===== src/rtl/cyx_fetch_if.sv =====
// rtl/cyx_fetch_if.sv - fetch unit ROM, decode and redirect signal bundle
interface cyx_fetch_if #(
  parameter int CNT_W = 32
);
  logic [31:0]      rom_adr;
  logic [31:0]      rom_dout;
  logic             if_valid;
  logic [31:0]      if_instr;
  logic [31:0]      if_pc;
  logic [31:0]      if_pc4;
  logic             id_ready;
  logic             redirect_valid;
  logic [31:0]      redirect_target;
  logic             align_err;
  logic [CNT_W-1:0] fetch_cnt;

  // fetch unit side
  modport master (
    output rom_adr,
    input  rom_dout,
    output if_valid,
    output if_instr,
    output if_pc,
    output if_pc4,
    input  id_ready,
    input  redirect_valid,
    input  redirect_target,
    output align_err,
    output fetch_cnt
  );

  // ROM / decode / execute side
  modport slave (
    input  rom_adr,
    output rom_dout,
    input  if_valid,
    input  if_instr,
    input  if_pc,
    input  if_pc4,
    output id_ready,
    output redirect_valid,
    output redirect_target,
    input  align_err,
    input  fetch_cnt
  );
endinterface


===== src/rtl/cyx_fetch_unit.sv =====
// rtl/cyx_fetch_unit.sv - instruction fetch stage with PC, output register and redirect
module cyx_fetch_unit #(
  parameter logic [31:0] RESET_PC = 32'h0000_0000,
  parameter int          CNT_W    = 32
) (
  input logic         clk,
  input logic         rst_n,
  cyx_fetch_if.master bus
);

  typedef enum logic [1:0] {
    ST_BOOT = 2'd0,
    ST_RUN  = 2'd1,
    ST_HOLD = 2'd2
  } state_t;

  state_t           r_state;
  state_t           w_state_nxt;
  logic [31:0]      r_pc;
  logic             r_if_valid;
  logic [31:0]      r_if_instr;
  logic [31:0]      r_if_pc;
  logic [31:0]      r_if_pc4;
  logic             r_align_err;
  logic [CNT_W-1:0] r_fetch_cnt;
  logic             w_load;
  logic             w_xfer;
  logic [31:0]      w_pc4;

  assign w_pc4 = r_pc + 32'd4;

  // state register
  always_ff @(posedge clk or negedge rst_n) begin
    if (!rst_n) r_state <= ST_BOOT;
    else        r_state <= w_state_nxt;
  end

  // next state: redirect always lands in RUN; HOLD tracks a stalled valid output
  always_comb begin
    w_state_nxt = r_state;
    if (bus.redirect_valid) begin
      w_state_nxt = ST_RUN;
    end else begin
      case (r_state)
        ST_BOOT: w_state_nxt = ST_RUN;
        ST_RUN:  if (r_if_valid && !bus.id_ready) w_state_nxt = ST_HOLD;
        ST_HOLD: if (bus.id_ready) w_state_nxt = ST_RUN;
        default: w_state_nxt = ST_BOOT;
      endcase
    end
  end

  // outputs of the FSM: load when the output register is free, never during a redirect
  always_comb begin
    w_load = (r_state != ST_BOOT) && (!r_if_valid || bus.id_ready) && !bus.redirect_valid;
    w_xfer = r_if_valid && bus.id_ready;
  end

  // PC: redirect wins over sequential advance; frozen otherwise
  always_ff @(posedge clk or negedge rst_n) begin
    if (!rst_n)                  r_pc <= RESET_PC;
    else if (bus.redirect_valid) r_pc <= {bus.redirect_target[31:2], 2'b00};
    else if (w_load)             r_pc <= w_pc4;
  end

  // output register: redirect only drops valid, data stays stale
  always_ff @(posedge clk or negedge rst_n) begin
    if (!rst_n) begin
      r_if_valid <= 1'b0;
      r_if_instr <= 32'd0;
      r_if_pc    <= 32'd0;
      r_if_pc4   <= 32'd0;
    end else if (bus.redirect_valid) begin
      r_if_valid <= 1'b0;
    end else if (w_load) begin
      r_if_valid <= 1'b1;
      r_if_instr <= bus.rom_dout;
      r_if_pc    <= r_pc;
      r_if_pc4   <= w_pc4;
    end
  end

  // sticky misaligned-redirect flag
  always_ff @(posedge clk or negedge rst_n) begin
    if (!rst_n)                                                 r_align_err <= 1'b0;
    else if (bus.redirect_valid && (bus.redirect_target[1:0] != 2'b00)) r_align_err <= 1'b1;
  end

  // transfer counter; a redirect in the same cycle does not cancel the transfer
  always_ff @(posedge clk or negedge rst_n) begin
    if (!rst_n)      r_fetch_cnt <= '0;
    else if (w_xfer) r_fetch_cnt <= r_fetch_cnt + 1'b1;
  end

  assign bus.rom_adr   = r_pc;
  assign bus.if_valid  = r_if_valid;
  assign bus.if_instr  = r_if_instr;
  assign bus.if_pc     = r_if_pc;
  assign bus.if_pc4    = r_if_pc4;
  assign bus.align_err = r_align_err;
  assign bus.fetch_cnt = r_fetch_cnt;

endmodule


===== src/flat_wrapper.sv =====
// flat-port wrapper written by rule: the top's interface ports become plain ports
module cyx_fetch_unit_flat 
#(
  parameter logic [31:0] RESET_PC = 32'h0000_0000,
  parameter int          CNT_W    = 32
)
  (clk, rst_n, bus_rom_adr, bus_rom_dout, bus_if_valid, bus_if_instr, bus_if_pc, bus_if_pc4, bus_id_ready, bus_redirect_valid, bus_redirect_target, bus_align_err, bus_fetch_cnt);
  cyx_fetch_if #(.CNT_W(CNT_W)) bus_i ();
  input logic clk;
  input logic rst_n;
  output wire logic [$bits(bus_i.rom_adr)-1:0] bus_rom_adr;
  input wire logic [$bits(bus_i.rom_dout)-1:0] bus_rom_dout;
  output wire logic [$bits(bus_i.if_valid)-1:0] bus_if_valid;
  output wire logic [$bits(bus_i.if_instr)-1:0] bus_if_instr;
  output wire logic [$bits(bus_i.if_pc)-1:0] bus_if_pc;
  output wire logic [$bits(bus_i.if_pc4)-1:0] bus_if_pc4;
  input wire logic [$bits(bus_i.id_ready)-1:0] bus_id_ready;
  input wire logic [$bits(bus_i.redirect_valid)-1:0] bus_redirect_valid;
  input wire logic [$bits(bus_i.redirect_target)-1:0] bus_redirect_target;
  output wire logic [$bits(bus_i.align_err)-1:0] bus_align_err;
  output wire logic [$bits(bus_i.fetch_cnt)-1:0] bus_fetch_cnt;
  assign bus_rom_adr = bus_i.rom_adr;
  assign bus_i.rom_dout = bus_rom_dout;
  assign bus_if_valid = bus_i.if_valid;
  assign bus_if_instr = bus_i.if_instr;
  assign bus_if_pc = bus_i.if_pc;
  assign bus_if_pc4 = bus_i.if_pc4;
  assign bus_i.id_ready = bus_id_ready;
  assign bus_i.redirect_valid = bus_redirect_valid;
  assign bus_i.redirect_target = bus_redirect_target;
  assign bus_align_err = bus_i.align_err;
  assign bus_fetch_cnt = bus_i.fetch_cnt;
  cyx_fetch_unit #(.RESET_PC(RESET_PC), .CNT_W(CNT_W)) u_core (.clk(clk), .rst_n(rst_n), .bus(bus_i));
endmodule

===== config.mk =====
export PLATFORM = asap7
export DESIGN_NAME = cyx_fetch_unit_flat
export DESIGN_NICKNAME = d
export VERILOG_FILES = /design/src/rtl/cyx_fetch_if.sv /design/src/rtl/cyx_fetch_unit.sv /design/src/flat_wrapper.sv
export SDC_FILE = /design/constraint.sdc
export NUM_CORES = 1
export LEC_CHECK = 0
export BUFFER_PORTS_ARGS = -buffer_cell BUFx4_ASAP7_75t_R
export CORE_MARGIN = 1.5
export CORE_UTILIZATION = 54
export CORNER = TC
export DETAILED_ROUTE_END_ITERATION = 16
export PLACE_DENSITY = 0.86
export SYNTH_ARGS = -nofsm -noshare
export SYNTH_HDL_FRONTEND = slang
export SYNTH_SLANG_ARGS = --single-unit
export TNS_END_PERCENT = 5

===== constraint.sdc =====
# times in ps, capacitances in fF
create_clock -name clk -period 360 [get_ports clk]
set_input_delay 18 -clock clk [delete_from_list [all_inputs] [get_ports clk]]
set_output_delay 18 -clock clk [all_outputs]
set_load 0.5 [all_outputs]

==> impl_metrics.json, run 1 <==
{
  "status": "finished, final reports clean",
  "crit_type": "reg2reg",
  "synth_area_sq_um": 114,
  "ant_nets": 0,
  "synth_cell_types": 31,
  "end_kind": "flop",
  "ys_seq_area_share_pct": 52.8,
  "routed_via_density": 6.65,
  "tns_ps": 0,
  "fmax_mhz": 2860,
  "synthTopCellsByArea": "DFFASRHQNx1 53%, INVx1 6.3%, XNOR2x2 5.9%",
  "clock_latency_ps": 85,
  "die_w_microns": 17.5,
  "power_per_cell_area_nw_per_um2": 9610,
  "rsz0062_at_grt": "no",
  "drv_cap": 0,
  "die_h_microns": 17.5,
  "ff_latch_area_sq_um": 59.9,
  "wl_m2_microns": 915,
  "postLayoutCoreUtil_pct": 78.5,
  "yosysWarnings": 1,
  "synthArstFlopShare_pct": 100,
  "wirelength_mm": 3.09,
  "finalNonFillerCells": 1432,
  "synth_top_area_cell": "DFFASRHQNx1",
  "multiInputGateArea_sq_um": 42.8,
  "start_kind": "flop",
  "crit_required_ps": 438,
  "finalHoldViolCount": 0,
  "cts_htree_levels": 4,
  "drc_errors": 0,
  "numCtsBuffers": 17,
  "critPathBufInv": 2,
  "start_util_pct": 54.8,
  "yosysMostFrequentCell": "INVx1",
  "first_iter_violations": 253,
  "fillers": 858,
  "cts_sinks": 158,
  "place_inst": 1247,
  "vdd_drop_max_v": 0.00330,
  "postSynthRegisterBits": 158,
  "vias": 9524,
  "arrival_ps": 427,
  "synth_cells": 775,
  "areaGrowthSynthToFinish_pct": 43.2,
  "tightest_slew_ps": 109,
  "m3_length_mm": 1.57,
  "first_global_vias": 8956,
  "cp_cell_sequence": "BUFx3 > OR5x1 > OR3x2 > OR4x1 > OA211x2 > AO221x1 > BUFx2",
  "port_buffers": 223,
  "p_leak_nw": 116,
  "track_usage_pct": 12.2,
  "skew_ps": 5.98,
  "finalSetupViolations": 0,
  "io-pin-count": 230,
  "wl_m4_microns": 416,
  "dpl.hpwl_mm": 2.11,
  "min_path_type": "in2reg",
  "synthTopCellsByCount": "163 x INVx1, 158 x DFFASRHQNx1, 76 x AO21x1",
  "place.gp.congestion": 0.586,
  "synth_area_per_cell_sq_um": 0.146,
  "design.core.area_sq_um": 207,
  "grt_pass1_wl_mm": 4.76,
  "fin_crit_sh_pct": 97.2,
  "dr.pass1.iters": 4,
  "rows": 53,
  "final_layout_size_suffix_gt1_share_pct": 44.6,
  "cp_top_family": "simple AND/OR/NAND/NOR gates",
  "cts_setup_buffers": 0,
  "relSlewSlack_pct": 66.0,
  "critPathSlowestCell": "DFFASRHQNx1",
  "cp_slowest_stage_delay_ps": 62,
  "clk_pin_slew_ps": 19,
  "dieArea_sq_um": 306,
  "grt_overflow": 0,
  "grt_max_degree": 69,
  "cts_tree": "built",
  "synth_top_area_share_pct": 52.8,
  "clock-root-buffer": "BUFx4",
  "maxSlewViolCount": 0,
  "clockBufferDepth": 2,
  "critPathMaxFanout": 6,
  "num-nets-final": 1381,
  "wl_per_cell_microns": 2.16,
  "layout_min_cycle_time_ps": 350,
  "synthFlopType": "DFFASRHQNx1",
  "num_antenna_cells": 0
}
==> path summary, 6_finish.rpt <==
| path | to | depth (start not counted) | startpoint | slack [ps] |
|---|---|---|---|---|
| worst max-delay path | u_core.bus.rom_adr[16]$_DFFE_PN0P_ | 7 | u_core.bus.rom_adr[6]$_DFFE_PN0P_ | 10 |
| worst min-delay path | u_core.r_state[0]$_DFFE_PN0P_ | 4 | bus_id_ready | 1 |
| worst max register to register | u_core.bus.rom_adr[16]$_DFFE_PN0P_ | 7 | u_core.bus.rom_adr[6]$_DFFE_PN0P_ | 10 |
| worst min register to register | u_core.bus.if_pc[11]$_DFFE_PN0P_ | 1 | u_core.bus.if_pc[11]$_DFFE_PN0P_ | 58 |
| max in group asynchronous | u_core.bus.if_pc[6]$_DFFE_PN0P_ | 5 | rst_n | 294 |
| min in group asynchronous | u_core.bus.if_pc4[12]$_DFFE_PN0P_ | 5 | rst_n | 12 |
==> layout by cell type, fill, tap and decap left out, drive strengths merged, types with 6 or more instances in the layout <==
cell type	n
OA21	32
DFFASRHQN	158
INV	172
AO21	76
OA211	7
AND3	11
OR2	10
NAND2	33
TIELO	6
OR3	34
XNOR2	45
AOI21	7
OR5	14
BUF	424
NOR2	10
AO221	15
OAI21	7
OR4	31
AND2	56
TIEHI	158
==> kinds of logic after synthesis <==
kind of cell | after synthesis | synth area share, %
AOI/OAI and AO/OA | 160 | 15.0
xor gates and xnor gates | 45 | 6.40
buffers and inverters | 210 | 9.50
DFF | 158 | 52.8
other | 2 | 0.0771
and+or+nand+nor | 200 | 16.3
==> stage by stage <==
stage	hold WS [ps]	cell area [sq um]	setup WS, ps	total power [mW]
finish	1.41	163	10.2	1.56
global route	0.00585	163	1.61	1.61
CTS	2.69	163	11.3	1.56
detailed placement	51.7	146	25.6	1.07
global placement	51.2	146	31.6	1.07
floorplan	-3.16	121	40.0	0.848
==> final cells by class <==
| type | count | area share, % |
|---|---|---|
| tie | 164 | 4.41 |
| sequential | 158 | 36.8 |
| clock buffer | 20 | 2.37 |
| timing repair buffer | 404 | 22.7 |
| multi-input combinational | 405 | 26.3 |
| tap | 106 | 1.90 |
| inverter | 163 | 4.38 |
| clock inverter | 12 | 1.13 |
==> layer usage <==
| layer | share of wire [%] | vias to the layer above | GRT usage [%] |
|---|---|---|---|
| M7 | 0 | - | 0 |
| M5 | 5.8 | 0 | 4.17 |
| M4 | 13 | 184 | 3.67 |
| M2 | 30 | 5015 | 26.2 |
| M3 | 51 | 919 | 25.7 |
| M1 | - | 3406 | - |
| M6 | 0 | 0 | 0 |
==> worst reg2reg max path, delay by kind of cell (launching register included) <==
kind / cells / stage delay [ps]
and+or+nand+nor: 3 / 157
AOI/OAI and AO/OA: 2 / 76
buffers and inverters: 2 / 48
DFF: 1 / 62
==> sequential cells by signal, indices dropped and copies added, names as in the netlist <==
register / cells
u_core.bus.align_err: 1
u_core.bus.if_pc4: 30
u_core.bus.if_pc: 30
u_core.bus.fetch_cnt: 32
u_core.r_state: 2
u_core.bus.rom_adr: 30
u_core.bus.if_instr: 32
u_core.bus.if_valid: 1
==> what timing repair did <==
item | CTS | global route
hold endpoints to repair | 135 | 0
hold buffers | 153 | 0
setup endpoints to repair | 0 | 1
==> power breakdown <==
| part | internal, mW | leakage (nW) | switching [mW] | total [mW] |
|---|---|---|---|---|
| Sequential | 0.544 | 27.8 | 0.0528 | 0.597 |
| Combinational | 0.298 | 81.0 | 0.207 | 0.505 |
| Clock | 0.239 | 7.21 | 0.221 | 0.461 |
Note: power is estimated with default switching activity, not from simulation.
==> run 2, diff against run 1 <==
--- a/config.mk
+++ b/config.mk
@@ -10,7 +10,9 @@
 export CORE_UTILIZATION = 54
 export CORNER = TC
 export DETAILED_ROUTE_END_ITERATION = 16
+export GPL_TIMING_DRIVEN = 0
 export PLACE_DENSITY = 0.86
+export SLEW_MARGIN = 30
 export SYNTH_ARGS = -nofsm -noshare
 export SYNTH_HDL_FRONTEND = slang
 export SYNTH_SLANG_ARGS = --single-unit
==> run 2 against run 1 <==
Against the previous run:
- global-route usage up 0.32 points
- setup slack worse by 4.6 ps
- cell area up 0.57%
- maximum frequency down 1.3%
- highest routed layer unchanged
- critical path depth unchanged
- die area unchanged
- critical path type unchanged
- sequential power up 0.7%
==> impl_metrics.json, run 2 (same netlist as run 1, synthesis figures left out) <==
{
  "min_path_type": "in2reg",
  "post_cts_resized": 0,
  "critPathMaxFanout": 10,
  "die_w_microns": 17.5,
  "clockBufferDepth": 2,
  "wirelength_mm": 3.29,
  "crit_required_ps": 437,
  "ant_nets": 0,
  "grt_pass1_wl_mm": 4.84,
  "dpl_cell_area_sq_um": 148,
  "r2r-start": "u_core.bus.rom_adr[4]$_DFFE_PN0P_",
  "wl_m4_microns": 459,
  "holdCritStartpoint": "bus_redirect_target[13]",
  "crit_path_start": "u_core.bus.rom_adr[4]$_DFFE_PN0P_",
  "cts_htree_levels": 4,
  "place_inst": 1268,
  "first_global_vias": 9064,
  "num_antenna_cells": 0,
  "io-pin-count": 230,
  "end_kind": "flop",
  "arrival_ps": 431,
  "clock_latency_ps": 85,
  "vias": 9704,
  "final_layout_size_suffix_gt1_share_pct": 45.2,
  "finalNonFillerCells": 1448,
  "skew_ps": 6.07,
  "fin_crit_sh_pct": 98.4,
  "clk_pin_slew_ps": 18,
  "dpl.hpwl_mm": 2.24,
  "port_buffers": 222,
  "finalSetupViolations": 0,
  "rsz0062_at_grt": "no",
  "cts_sinks": 158,
  "grt_overflow": 0,
  "start_kind": "flop",
  "m3_length_mm": 1.72,
  "fmax_mhz": 2820,
  "track_usage_pct": 12.5,
  "cts_tree": "built",
  "p_leak_nw": 118,
  "final_common_cell": "BUFx4",
  "finalHoldViolCount": 0,
  "vdd_drop_max_v": 0.00328,
  "status": "finished, final reports clean",
  "design.core.area_sq_um": 207,
  "first_iter_violations": 241,
  "maxSlewViolCount": 0,
  "start_util_pct": 54.8,
  "dr.pass1.iters": 4,
  "design_area_sq_um": 164,
  "ff2ff_path_depth": 7,
  "power_per_cell_area_nw_per_um2": 9490,
  "layout_min_cycle_time_ps": 354,
  "tightest_slew_ps": 133,
  "clock-root-buffer": "BUFx4",
  "crit_type": "reg2reg",
  "wl_m2_microns": 946,
  "final_cell_mix": "222 x BUFx4, 192 x BUFx2, 163 x INVx1, 158 x DFFASRHQNx1, 158 x TIEHIx1",
  "drv_cap": 0,
  "relSlewSlack_pct": 58.3,
  "grt_max_degree": 55,
  "wl_per_cell_microns": 2.27,
  "tns_ps": 0,
  "place.gp.congestion": 0.572,
  "areaGrowthSynthToFinish_pct": 44.0,
  "worstHoldPathCells": 4,
  "numCtsBuffers": 17,
  "rows": 53,
  "die_h_microns": 17.5,
  "drc_errors": 0,
  "dieArea_sq_um": 306,
  "num-nets-final": 1398,
  "routed_via_density": 6.70,
  "power_mw": 1.55
}
run 2: cell count changes in the layout (fill, tap and decap cells not counted), moves of 2 or more:
cell | before | now
BUFx2 | 153 | 192
BUFx24 | 0 | 2
BUFx3 | 22 | 2
BUFx4 | 224 | 222
CKINVDCx5p33 | 3 | 1
INVx3 | 0 | 5
INVx4 | 4 | 1
INVx5 | 4 | 2
run 2: routing by layer:
layer	global-route usage (%)	share of wire [%]	vias up
M1	-	-	3440
M2	26.4	29	5126
M3	27.1	52	964
M4	3.90	14	174
M5	3.76	5.0	0
M6	0	0	0
M7	0	0	-
run 2: area by class of cell:
cell class              instances  area (sq um)
clock buffers                  20          3.85
repair buffers                374          34.8
flip-flops and latches        158          59.9
tie cells                     164          7.17
well taps                     106          3.09
plain buffers                  47          3.66
clock inverters                11          1.21
fillers                       894          43.6
inverters                     163          7.13
multi-input cells             405          42.8
run 2: report_power, final:
part	internal [mW]	leakage (nW)	switching (mW)
Sequential	0.544	27.8	0.0566
Clock	0.236	6.90	0.211
Combinational	0.297	83.2	0.208
run 2: repair_timing:
action,in CTS,in global routing
hold buffers,141,7
endpoints found under the hold margin,225,7
endpoints found under the setup margin,0,4
setup buffers,0,1
run 2: critical path, stage by stage (launching register included):
cell and delay [ps]:
DFFASRHQNx1 79, OR4x2 67, OR4x1 65, BUFx6f 35
OR2x2 25, AO21x1 22, AO22x1 29, BUFx2 20
run 2: through the flow:
stage                     util [%]  worst slack (ps)  hold WS (ps)
after floorplan                  -              40.0         -3.16
after global placement        70.7              18.4          50.9
after detailed placement      71.3              15.7          18.8
after CTS                     78.7              7.86         0.170
after global routing          79.0              3.63        -0.247
final                         79.0              5.66          3.31
run 2: final timing paths:
| path | end | slack [ps] |
|---|---|---|
| setup reg to reg | u_core.bus.rom_adr[17]$_DFFE_PN0P_ | 6 |
| max in group asynchronous | u_core.bus.fetch_cnt[2]$_DFFE_PN0P_ | 223 |
| min in group asynchronous | u_core.bus.if_instr[6]$_DFFE_PN0P_ | 13 |
| hold reg to reg | u_core.bus.if_pc[3]$_DFFE_PN0P_ | 58 |
| setup / recovery | u_core.bus.rom_adr[17]$_DFFE_PN0P_ | 6 |
| hold / removal | u_core.bus.rom_adr[13]$_DFFE_PN0P_ | 3 |
==> run 3, diff against run 2 <==
--- a/config.mk
+++ b/config.mk
@@ -10,8 +10,8 @@
 export CORE_UTILIZATION = 54
 export CORNER = TC
 export DETAILED_ROUTE_END_ITERATION = 16
-export GPL_TIMING_DRIVEN = 0
-export PLACE_DENSITY = 0.86
+export GPL_TIMING_DRIVEN = 1
+export PLACE_DENSITY = 0.82
 export SLEW_MARGIN = 30
 export SYNTH_ARGS = -nofsm -noshare
 export SYNTH_HDL_FRONTEND = slang
==> run 3 against run 2 <==
Against the previous run:
- flip-flop and latch count did not move
- clock-buffer cell count rose by 2
- critical path depth did not move
- power rose by 0.65%
- wire length fell by 9.7%
- cell count fell by 0.76%
- critical path type unchanged
- critical endpoint is now u_core.bus.rom_adr[16]$_DFFE_PN0P_
==> impl_metrics.json, run 3 (same netlist as run 1, synthesis figures left out) <==
{
  "first_iter_violations": 266,
  "crit_type": "reg2reg",
  "grt_pass1_wl_mm": 4.56,
  "design.core.area_sq_um": 207,
  "clockBufferDepth": 2,
  "critPathSlowestCell": "DFFASRHQNx1",
  "layout_min_cycle_time_ps": 344,
  "finalHoldViolCount": 0,
  "tightest_slew_ps": 133,
  "dr.pass1.iters": 4,
  "final_common_cell": "BUFx4",
  "dpl.hpwl_mm": 2.06,
  "start_util_pct": 54.8,
  "arrival_ps": 424,
  "num_antenna_cells": 0,
  "grt_overflow": 0,
  "fin_crit_sh_pct": 95.6,
  "track_usage_pct": 11.7,
  "power_mw": 1.56,
  "dieArea_sq_um": 306,
  "p_leak_nw": 116,
  "skew_ps": 9.18,
  "grt_use_m2_pct": 25.3,
  "wirelength_mm": 2.97,
  "power_switching_mw": 0.467,
  "clkPwrFrac_pct": 29.7,
  "end_kind": "flop",
  "routed_via_density": 6.61,
  "rows": 53,
  "status": "finished, final reports clean",
  "port_buffers": 223,
  "cts_htree_levels": 4,
  "vdd_drop_max_v": 0.00346,
  "power_per_cell_area_nw_per_um2": 9610,
  "finalSetupViolations": 0,
  "p_comb_share_pct": 32.2,
  "crit_required_ps": 439,
  "pwr-share-seq_pct": 38.1,
  "place_inst": 1249,
  "cts_sinks": 158,
  "critPathMaxFanout": 6,
  "clk_pin_slew_ps": 17,
  "switching_share_pct": 29.9,
  "clock-root-buffer": "BUFx4",
  "numCtsBuffers": 17,
  "top_usage_layer": "M2",
  "die_w_microns": 17.5,
  "place.gp.congestion": 0.575,
  "dpl_cell_area_sq_um": 146,
  "drc_errors": 0,
  "first_global_vias": 8732,
  "io-pin-count": 230,
  "fmax_mhz": 2910,
  "design_area_sq_um": 163,
  "min_path_type": "in2async",
  "start_kind": "flop",
  "relSlewSlack_pct": 58.4,
  "die_h_microns": 17.5,
  "cp_slowest_stage_delay_ps": 65,
  "grt.m3_usage_pct": 24.3,
  "cts_tree": "built",
  "final_layout_size_suffix_gt1_share_pct": 44.7,
  "internal-power_mw": 1.10,
  "cp_top_family": "simple AND/OR/NAND/NOR gates",
  "tns_ps": 0,
  "clock_latency_ps": 88,
  "rsz0062_at_grt": "no",
  "cp_cell_sequence": "BUFx3 > OR5x1 > OR3x2 > OR4x1 > OA211x2 > AO221x1 > BUFx2",
  "maxSlewViolCount": 0,
  "wl_per_cell_microns": 2.06,
  "vias": 9498,
  "areaGrowthSynthToFinish_pct": 43.2,
  "finalNonFillerCells": 1437,
  "critPathBufInv": 2,
  "m4_usage_pct": 3.53,
  "grt_max_degree": 65,
  "drv_cap": 0,
  "num-nets-final": 1386,
  "final_cell_mix": "224 x BUFx4, 163 x INVx1, 158 x DFFASRHQNx1, 158 x TIEHIx1, 156 x BUFx2",
  "ant_nets": 0
}
==> run 3: changes by cell type in the layout (fill, tap and decap cells not counted), moves of 2 or more <==
cell and delta:
BUFx24 -2, BUFx2 -36, BUFx8 +3, BUFx3 +22, INVx3 -2, BUFx6f +2
BUFx4 +2
==> run 3: path summary, 6_finish.rpt <==
kind | start | to | slack (ps) | depth (start not counted)
max | u_core.bus.rom_adr[6]$_DFFE_PN0P_ | u_core.bus.rom_adr[16]$_DFFE_PN0P_ | 16 | 7
min | rst_n | u_core.bus.if_pc4[13]$_DFFE_PN0P_ | 4 | 5
max reg2reg | u_core.bus.rom_adr[6]$_DFFE_PN0P_ | u_core.bus.rom_adr[16]$_DFFE_PN0P_ | 16 | 7
min reg2reg | u_core.bus.if_pc[11]$_DFFE_PN0P_ | u_core.bus.if_pc[11]$_DFFE_PN0P_ | 57 | 1
max in group asynchronous | rst_n | u_core.bus.if_pc[28]$_DFFE_PN0P_ | 291 | 5
min in group clk | bus_rom_dout[8] | u_core.bus.if_instr[8]$_DFFE_PN0P_ | 7 | 5
==> run 3: timing repair <==
action | 4_1_cts | 5_1_grt
setup buffers | 0 | 0
hold endpoints to repair | 131 | 3
hold buffers | 153 | 3
==> run 3: cell type report <==
type	count	area [sq um]
tie	164	7.17
fill	919	44.5
sequential	158	59.9
multi-input combinational	405	42.8
timing repair buffer	409	37.2
tap	106	3.09
inverter	163	7.13
clock inverter	10	1.14
clock buffer	22	4.20
==> run 3: layer usage <==
| metal | wire length, microns | vias up |
|---|---|---|
| M1 | - | 3417 |
| M4 | 390 | 168 |
| M6 | 0 | 0 |
| M2 | 917 | 5067 |
| M7 | 0 | - |
| M3 | 1490 | 846 |
| M5 | 164 | 0 |
==> run 3: tightest hold or removal path: cells and delay by family <==
kind / cells / cell delay (ps)
buffers and inverters: 5 / 103
==> run 3: metrics by stage <==
step / util (%) / hold WS [ps] / worst slack, ps
6_report: 78.5 / 4.14 / 15.8
2_1_floorplan: - / -3.16 / 40.0
3_3_place_gp: 70.4 / 51.4 / 31.2
5_1_grt: 78.5 / 1.81 / 10.5
4_1_cts: 78.4 / 2.36 / 16.7
3_5_place_dp: 70.4 / 51.5 / 25.3
==> run 3: power by group through the flow <==
| stage | logic [mW] | clock network [mW] | registers [mW] |
|---|---|---|---|
| after floorplan | 0.248 | 0 | 0.600 |
| after detailed placement | 0.468 | 0 | 0.604 |
| after global routing | 0.528 | 0.482 | 0.600 |
| after global placement | 0.465 | 0 | 0.603 |
| final | 0.503 | 0.464 | 0.595 |
| after CTS | 0.502 | 0.466 | 0.595 |
